## config.mk

```make
export PLATFORM = ihp-sg13g2
export DESIGN_NAME = irq_ctrl
export DESIGN_NICKNAME = d
export VERILOG_FILES = /design/src/rtl/irq_ctrl.sv
export SDC_FILE = /design/constraint.sdc
export NUM_CORES = 1
export LEC_CHECK = 0
export BUFFER_PORTS_ARGS = -buffer_cell sg13g2_buf_2
export CAP_MARGIN = 25
export CORE_MARGIN = 20
export CORE_UTILIZATION = 35
export CTS_CLUSTER_DIAMETER = 60
export DETAILED_ROUTE_END_ITERATION = 16
export HOLD_SLACK_MARGIN = 0.08
export PLACE_DENSITY_LB_ADDON = 0.1
export SLEW_MARGIN = 20
export SYNTH_ARGS = -nofsm -noshare
export SYNTH_HDL_FRONTEND = slang
export SYNTH_SLANG_ARGS = --single-unit
```

## constraint.sdc

```tcl
create_clock -name CLK -period 1.7 [get_ports CLK]
set_clock_uncertainty 0.2 [all_clocks]
set_input_delay 0.17 -clock CLK [delete_from_list [all_inputs] [get_ports CLK]]
set_output_delay 0.17 -clock CLK [all_outputs]
set_load 0.03 [all_outputs]
```

## src/rtl/irq_ctrl.sv

```systemverilog
// Interrupt controller: samples device IRQ lines into a W1C pending register, masks them and
// drives CP0 HWInt with lowest-index priority plus one level of service tracking.
// Optional macro IRQ_CTRL_EDGE_EN adds the TRIG register and per-source edge detection.
module irq_ctrl #(
    parameter int N_SRC = 6
) (
    input  logic             CLK,
    input  logic             RST,
    input  logic [N_SRC-1:0] IRQ_IN,
    input  logic [2:0]       innerADDR,
    input  logic             WE,
    input  logic [31:0]      WD,
    output logic [31:0]      RD,
    input  logic             INT_ACK,
    output logic [N_SRC-1:0] HWInt,
    output logic [2:0]       VEC
);

    typedef enum logic {ST_IDLE, ST_SERV} state_t;

    state_t           r_state, w_state_nxt;
    logic [2:0]       r_active, w_active_nxt;
    logic [N_SRC-1:0] r_s, r_pend, r_mask;
    logic [N_SRC-1:0] w_set, w_trig_rd, w_sw, w_clr, w_gate, w_elig;
    logic             w_wr_pend, w_wr_mask, w_wr_swset, w_wr_eoi;
    logic             w_unused;

    assign w_wr_pend  = WE && (innerADDR == 3'd0);
    assign w_wr_mask  = WE && (innerADDR == 3'd1);
    assign w_wr_swset = WE && (innerADDR == 3'd5);
    assign w_wr_eoi   = WE && (innerADDR == 3'd6);
    assign w_sw       = w_wr_swset ? WD[N_SRC-1:0] : '0;
    assign w_clr      = w_wr_pend  ? WD[N_SRC-1:0] : '0;
    assign w_unused   = ^WD[31:N_SRC];

`ifdef IRQ_CTRL_EDGE_EN
    logic [N_SRC-1:0] r_p, r_trig;
    logic             w_wr_trig;

    assign w_wr_trig = WE && (innerADDR == 3'd2);
    assign w_set     = (r_s & ~r_trig) | (r_s & ~r_p & r_trig);
    assign w_trig_rd = r_trig;

    always_ff @(posedge CLK) begin
        if (RST) begin
            r_p    <= '0;
            r_trig <= '0;
        end else begin
            r_p <= r_s;
            if (w_wr_trig)
                r_trig <= WD[N_SRC-1:0];
        end
    end
`else
    assign w_set     = r_s;
    assign w_trig_rd = '0;
`endif

    // Any set source wins over a W1C clear hitting the same bit in the same cycle.
    always_ff @(posedge CLK) begin
        if (RST) begin
            r_s    <= '0;
            r_pend <= '0;
            r_mask <= '0;
        end else begin
            r_s    <= IRQ_IN;
            r_pend <= (r_pend & ~w_clr) | w_set | w_sw;
            if (w_wr_mask)
                r_mask <= WD[N_SRC-1:0];
        end
    end

    always_comb begin
        w_gate = '1;
        if (r_state == ST_SERV) begin
            for (int i = 0; i < N_SRC; i++)
                w_gate[i] = (i < int'(r_active));
        end
    end

    assign w_elig = r_pend & r_mask & w_gate;
    assign HWInt  = w_elig;

    always_comb begin
        VEC = 3'd7;
        for (int i = N_SRC - 1; i >= 0; i--) begin
            if (w_elig[i])
                VEC = 3'(i);
        end
    end

    always_ff @(posedge CLK) begin
        if (RST) begin
            r_state  <= ST_IDLE;
            r_active <= 3'd0;
        end else begin
            r_state  <= w_state_nxt;
            r_active <= w_active_nxt;
        end
    end

    // EOI takes precedence over a simultaneous acknowledge; ACTIVE survives EOI for readback.
    always_comb begin
        w_state_nxt  = r_state;
        w_active_nxt = r_active;
        case (r_state)
            ST_IDLE: begin
                if (!w_wr_eoi && INT_ACK && (VEC != 3'd7)) begin
                    w_state_nxt  = ST_SERV;
                    w_active_nxt = VEC;
                end
            end
            ST_SERV: begin
                if (w_wr_eoi)
                    w_state_nxt = ST_IDLE;
            end
            default: w_state_nxt = ST_IDLE;
        endcase
    end

    always_comb begin
        RD = '0;
        case (innerADDR)
            3'd0:    RD = 32'(r_pend);
            3'd1:    RD = 32'(r_mask);
            3'd2:    RD = 32'(w_trig_rd);
            3'd3:    RD = 32'(r_s);
            3'd4:    RD = {24'b0, (r_state == ST_SERV), r_active, 1'b0, VEC};
            default: RD = '0;
        endcase
    end

endmodule

```

# Word level (Yosys, flattened, before mapping)
# Cells that the tools add are included.
# word_totals
in_bits	45
output_inout_bits	41
elab_cells	46
ff_bits	22
# op_classes
bitwise_logic	7
n_mux	13
n_reduce_logical	9
order_cmp	6
eq_ne	6
# op_table
op	count
case mux 8 bit (4 select lines)	1
AND 6 bit	3
2-to-1 mux 6 bit	3
2-to-1 mux 3 bit	5
OR 6 bit	2
equality test 3 bit, second input constant	3
logical AND 1 bit	6
< comparator 1 x 3 -> 1 bit, first input constant	2
< comparator 2 x 3 -> 1 bit, first input constant	2
< comparator 3 bit, first input constant	2
NOT 6 bit	1
equality test 3 x 1 -> 1 bit, second input constant	1
equality test 3 x 2 -> 1 bit, second input constant	1
zero test 3 bit	1
inequality test 3 bit, second input constant	1
2-to-1 mux 1 bit	2
2-to-1 mux 2 bit	1
case mux 1 bit (2 select lines)	1
AND reduction 2 bit	1
zero test 1 bit	1
NOT 1 bit	1

# Logic depth before layout (Yosys ltp)
# Gate-level depths: netlist (run 1).
# depth
depth_word	13
depth_mapped	6
mapped_depth_nobuf	6

# Worst setup path before layout (run 1)
# Ideal clock, no wire load.
# synth_timing
path_type	register -> output
start	register r_state
end	output RD[2]
path_stages_with_launch	6
required_ns	1.330
path_buffers	0
t_arrival_ns	1.401
slack_ns	-0.071
path_cell_list	dfrbpq_1 > nor2b_2 > a21oi_1 > nor4_2 > a21oi_1 > o21ai_1
# synth_via
word_cells_on_any_way	7
cone_classes	mux (6); bitwise (1)
# synth_lines
item	line_no	text
from (decl)	21	state_t r_state, w_state_nxt;
from (signal assigned)	97	r_state <= w_state_nxt;
2-to-1 mux 6 bit	75	if (r_state == ST_SERV) begin
AND 6 bit	81	assign w_elig = r_pend & r_mask & w_gate;
named net HWInt[0]	15	output logic [N_SRC-1:0] HWInt,
2-to-1 mux 3 bit	87	if (w_elig[i])
named net VEC[2]	16	output logic [2:0] VEC
case mux 8 bit (4 select lines)	123	case (innerADDR)
to (decl)	13	output logic [31:0] RD,
# The timed path passes the listed nets, and every way through them passes these cells.

# Worst setup path after layout (run 1)
# layout_timing
start	register r_state
end	output RD[2]
# layout_via
elab_chain_cells	7
# layout_lines
item	line_no
2-to-1 mux 6 bit *	75
AND 6 bit *	81
2-to-1 mux 3 bit (3 in series)	87
2-to-1 mux 3 bit *	87
case mux 8 bit (4 select lines) *	123
# Every way passes the cells marked *; elsewhere a longest branch is shown, timed or not.

==> results of run 1 <==
[worst max-delay path, cell delays in order (launching register included)]
cell and delay [ns]:
dfrbpq_2 0.22, nor2b_2 0.13, buf_1 0.09, a21oi_2 0.09, nor4_2 0.17, a21oi_1 0.10, o21ai_1 0.12, buf_2 0.14
[power by group through the flow]
stage / combinational (mW) / clock [mW] / sequential (mW)
floorplan: 0.106 / 0 / 0.737
global placement: 0.133 / 0 / 0.742
detailed placement: 0.133 / 0 / 0.742
CTS: 0.157 / 0.241 / 0.733
global route: 0.175 / 0.262 / 0.734
finish: 0.160 / 0.231 / 0.733
[routing by layer]
layer / vias to the layer above / GRT usage / share of wire
Metal5: - / 0 / 0
Metal4: 0 / 0 / 0.010
Metal3: 19 / 0.08755 / 0.45
Metal2: 549 / 0.1359 / 0.54
Metal1: 735 / - / -
[final timing paths]
path / startpoint / end / slack, ns / cells after the start
worst max-delay path: r_state$_SDFF_PP0_ / RD[2] / 0.05 / 7
worst min-delay path: r_s[4]$_SDFF_PP0_ / r_pend[4]$_SDFF_PP0_ / 0.11 / 2
worst max register to register: r_state$_SDFF_PP0_ / r_active[0]$_SDFFE_PP0P_ / 0.27 / 7
worst min register to register: r_s[4]$_SDFF_PP0_ / r_pend[4]$_SDFF_PP0_ / 0.11 / 2
[area by class of cell]
| cell class | count | area share |
|---|---|---|
| inverters | 9 | 0.01580 |
| clock buffers | 5 | 0.02106 |
| repair buffers | 68 | 0.2043 |
| clock inverters | 2 | 0.003160 |
| tie cells | 46 | 0.09689 |
| multi-input cells | 119 | 0.3454 |
| flip-flops and latches | 22 | 0.3133 |
[what timing repair did]
item | 4_1_cts | 5_1_grt
setup buffers | 2 | 5
hold buffers | 17 | 0
cloned | 0 | 0
pin swaps | 0 | 3
endpoints found under the setup margin | 1 | 2
endpoints found under the hold margin | 21 | 0
gates resized for setup | 0 | 2
[placed cells by master (no fill, tap or decap), types with 2 or more instances in the layout]
master          n
dfrbpq_1       21
and2_1          3
buf_1          16
inv_1          10
tielo          24
a22oi_1         3
a21oi_2         3
dlygate4sd3_1  16
a21o_1          3
a21oi_1        11
o21ai_1        10
a21o_2          2
buf_4           5
nor2b_1         9
nand2_1        27
nand3_1         4
nand2b_1        3
mux2_1          9
buf_2          36
nor2_1         17
a221oi_1        6
tiehi          22
[through the flow]
step | util | cell area, um2 | setup TNS (ns) | setup slack [ns] | std cells
global placement | 0.4537 | 3043 | 0 | 0.2069 | 241
global route | 0.5138 | 3446 | -0.03577 | -0.03577 | 271
floorplan | - | 2863 | 0 | 0.01933 | 224
CTS | 0.5097 | 3418 | 0 | 0.007878 | 267
finish | 0.5138 | 3446 | 0 | 0.05333 | 271
detailed placement | 0.4537 | 3043 | 0 | 0.2043 | 241
[registers in the layout, summed over array words and instances (netlist names)]
name and flops:
r_state 1, r_mask 6, r_active 3, r_pend 6, r_s 6
[kinds of logic (layout without fill, tap and decap cells)]
kind of cell | Yosys count | after routing | synth area share
compound gates | 38 | 38 | 0.1598
other cells | 2 | 46 | 0.005735
mux | 9 | 9 | 0.06452
flops | 22 | 22 | 0.4258
buf+inv | 37 | 84 | 0.1047
simple gates | 72 | 72 | 0.2394
==> results_dict.tcl, run 1 <==
set metrics [dict create \
    outcome "finished, final reports clean" \
    cts.sinks 22 \
    multi_input_area_um2 1190 \
    drt_first_pass_iters 4 \
    setup_viol 0 \
    hpwl_um 4842 \
    cts_max_level 2 \
    track_usage 0.05439 \
    areaGrowthSynthToFinish_pct 36.13 \
    insertedDiodeCount 0 \
    hold_slack_ns 0.1089 \
    combPwrFrac 0.142 \
    die_w_um 125.0 \
    first_iter_violations 79 \
    fill_cells 411 \
    static-leakage-power_nw 218.8 \
    drive_gt1_frac 0.1882 \
    synth_ff_type "dfrbpq_1" \
    fin_crit_ns 1.647 \
    clock_power_share 0.205 \
    synth.distinct_cells 29 \
    root_buffer "buf_4" \
    synth_area_per_cell_um2 14.06 \
    synth_top_cell_by_area "dfrbpq_1" \
    p_total_mw 1.124 \
    fp-row-count 21 \
    grt_pass1_wl_um 9208 \
    port-buffer-count 35 \
    p_switching_uw 224.4 \
    ys_warn_count 1 \
    routed-via-count 1303 \
    synth_common_cells "27 x buf_1, 27 x nand2_1, 22 x dfrbpq_1" \
    syn_inst 180 \
    path_class "flop to primary output" \
    tritoncts "done" \
    route.metal3.wl_um 2732 \
    clk_latency_ns 0.19 \
    gp_congestion 0.5440 \
    max_clock_freq_ghz 0.6073 \
    overflow 0 \
    avgRoutedWirePerCell_um 22.32 \
    vias_per_cell 4.808 \
    core_area_um2 6706 \
    synth.top_cells.by_area "dfrbpq_1 43%, buf_1 7.7%, nand2_1 7.7%, mux2_1 6.5%, a21oi_1 5.0%" \
    switching_share 0.1996 \
    tapCellCount 0 \
    powerDensity_nw_per_um2 326.2 \
    rsz0062_at_grt "yes" \
    grt_pass1_vias 1415 \
    cts_buffers 5 \
    metal2Wirelength_um 3252 \
    ff_latch_area_um2 1080 \
    dieArea_um2 15640 \
    drc 0 \
    hold_viol_final 0 \
    start_util 0.3774 \
    grt_max_degree 9 \
    ioPinCount 86 \
    synth_top_area_frac 0.4258 \
    die_h_um 125.0 \
    ir_drop_v 0.006617 \
    metal4_length_um 63 \
    seqPwrFrac 0.652 \
    slew_violations 0 \
    crit_arrival_ns 1.28 \
    synthesis.area_um2 2531 \
    cp_max_fo 7 \
    critPathRequiredTime_ns 1.33 \
    min_path_type "flop to flop" \
    cts_buffer_depth 2 \
    fin_crit_sh 0.9686 \
    ant_nets 0 \
    antenna_found_initial 0 \
    final_nets 316 \
    clk_pin_slew_ns 0.05 \
    ys_ff_latch 22 \
    start_kind "flop" \
    worst_pin_slew_ns 0.3058 \
    fanout_violations 0 \
    seq_area_frac_synth 0.4258 \
    routed_wl_um 6048 \
    cap_viol_max_count 0 \
    endpoint_kind "primary output" \
    internal-power_uw 899.5 \
    relSlewSlack 0.8780 \
]
No activity file was read; power rests on OpenSTA's default activity.
==> inputs of run 2 (changes only) <==
BUFFER_PORTS_ARGS = -buffer_cell sg13g2_buf_4   (was -buffer_cell sg13g2_buf_2)
==> results_dict.tcl, run 2 (same netlist as run 1, synthesis figures left out) <==
set metrics [dict create \
    ff2ff_path_depth 7 \
    whs_path_depth 4 \
    start_util 0.3774 \
    cp_max_fo 4 \
    rrSetupSlack_ns 0.27 \
    drc 0 \
    critical-path-max-stage-delay_ns 0.21 \
    fill_cells 396 \
    min_path_type "input pin to flop" \
    path_class "flop to primary output" \
    fanout_violations 0 \
    cts_max_level 2 \
    r2r_start "r_state$_SDFF_PP0_" \
    static-leakage-power_nw 212.5 \
    fin_util 0.5392 \
    max_clock_freq_ghz 0.6189 \
    outcome "finished, final reports clean" \
    cts_buffer_depth 2 \
    layout_commonest_cell "buf_4" \
    first_iter_violations 33 \
    path_cells "nor2b_2 -> buf_1 -> a21oi_2 -> nor4_2 -> a21oi_1 -> o21ai_1 -> buf_4" \
    cts_buffers 5 \
    endpoint_kind "primary output" \
    cts.sinks 22 \
    pre_cts_slack_ns 0.1888 \
    p_switching_uw 225.1 \
    r2r-end "r_active[0]$_SDFFE_PP0P_" \
    grt_pass1_vias 1366 \
    start_kind "flop" \
    seqPwrFrac 0.645 \
    final_cells 269 \
    areaGrowthSynthToFinish_pct 42.87 \
    routed_wl_um 6148 \
    combPwrFrac 0.152 \
    critPathRequiredTime_ns 1.33 \
    root_buffer "buf_4" \
    fin_crit_ns 1.616 \
    hold_slack_ns 0.1085 \
    mostFrequentLayoutCells "40 x buf_4, 27 x nand2_1, 24 x tielo, 22 x tiehi, 20 x dfrbpq_1" \
    antenna_found_initial 0 \
    grt_pass1_wl_um 9360 \
    min_to "r_state$_SDFF_PP0_" \
    setup_viol 0 \
    cap_viol_max_count 0 \
    final_nets 314 \
    clk_latency_ns 0.19 \
    switching_share 0.1982 \
    drt_first_pass_iters 4 \
    multi_input_area_um2 1185 \
    slowest_stage "dfrbpq_2" \
    placed_cells 241 \
    clk_pin_slew_ns 0.04 \
    clock_power_share 0.203 \
    rsz0062_at_grt "yes" \
    tritoncts "done" \
    fp-row-count 21 \
    placed_cell_area_um2 3233 \
    relSlewSlack 0.8769 \
    overflow 0 \
    setup_tns_ns 0 \
    track_usage 0.05542 \
    die_w_um 125.0 \
    drive_gt1_frac 0.1933 \
    slew_violations 0 \
    crit_arrival_ns 1.25 \
    p_total_mw 1.136 \
    ioPinCount 86 \
    dieArea_um2 15640 \
    core_area_um2 6706 \
    powerDensity_nw_per_um2 314.1 \
    grt_max_degree 9 \
    hp-start "WE" \
    avgRoutedWirePerCell_um 22.86 \
    tapCellCount 0 \
    die_h_um 125.0 \
    ant_nets 0 \
    gp_congestion 0.5350 \
    ir_drop_v 0.003493 \
    routed-via-count 1297 \
    port-buffer-count 35 \
    ff_latch_area_um2 1081 \
    design_area_um2 3616 \
    hpwl_um 4900 \
    fin_crit_sh 0.9504 \
    internal-power_uw 910.4 \
    setup_slack_ns 0.08427 \
    worst_pin_slew_ns 0.3087 \
    vias_per_cell 4.822 \
    insertedDiodeCount 0 \
    cp-startpoint "r_state$_SDFF_PP0_" \
    hold_viol_final 0 \
    top_regs "r_mask x6, r_pend x6, r_s x6" \
]
## run 2: changes by cell type in the layout (fill, tap and decap cells not counted), sizes merged
cell,change
dlygate4sd3,-2
## run 2: area by class of cell
cell class	instances	share of cell area
Inverter	9	0.01555
Clock buffer	5	0.02007
Clock inverter	2	0.003011
Sequential cell	22	0.2990
Timing Repair Buffer	66	0.2423
Tie cell	46	0.09232
Multi-Input combinational cell	119	0.3276
## run 2: power groups by stage
| stage | clock, mW | sequential [mW] | combinational, mW |
|---|---|---|---|
| after floorplan | 0 | 0.737 | 0.106 |
| after global placement | 0 | 0.742 | 0.146 |
| after detailed placement | 0 | 0.742 | 0.147 |
| after CTS | 0.242 | 0.732 | 0.169 |
| after global routing | 0.261 | 0.734 | 0.187 |
| final | 0.231 | 0.733 | 0.172 |
## run 2: critical path, delay by kind of cell, from the launching register on
kind / cells / cell delay [ns]
AOI/OAI and AO/OA: 3 / 0.31
buffers and inverters: 2 / 0.25
DFF: 1 / 0.21
and+or+nand+nor: 2 / 0.29
## run 2: worst max path at each step
stage / to / cells after the start
after global placement: r_active[0]$_SDFFE_PP0P_ / 7
after CTS: RD[2] / 7
after floorplan: RD[2] / 6
after detailed placement: RD[2] / 7
final: RD[2] / 7
after global routing: RD[2] / 7
## run 2: repair_timing
action                     4_1_cts  5_1_grt
hold buffers                    14        0
setup endpoints to repair        1        2
pin swaps                        1        4
resized for setup                0        3
hold endpoints to repair        22        0
setup buffers                    3        4
## run 2: metal layers
metal	up-vias	wire length [um]	GRT usage
Metal5	-	0	0
Metal2	548	3242	0.1422
Metal1	733	-	-
Metal3	16	2798	0.08641
Metal4	0	107	0
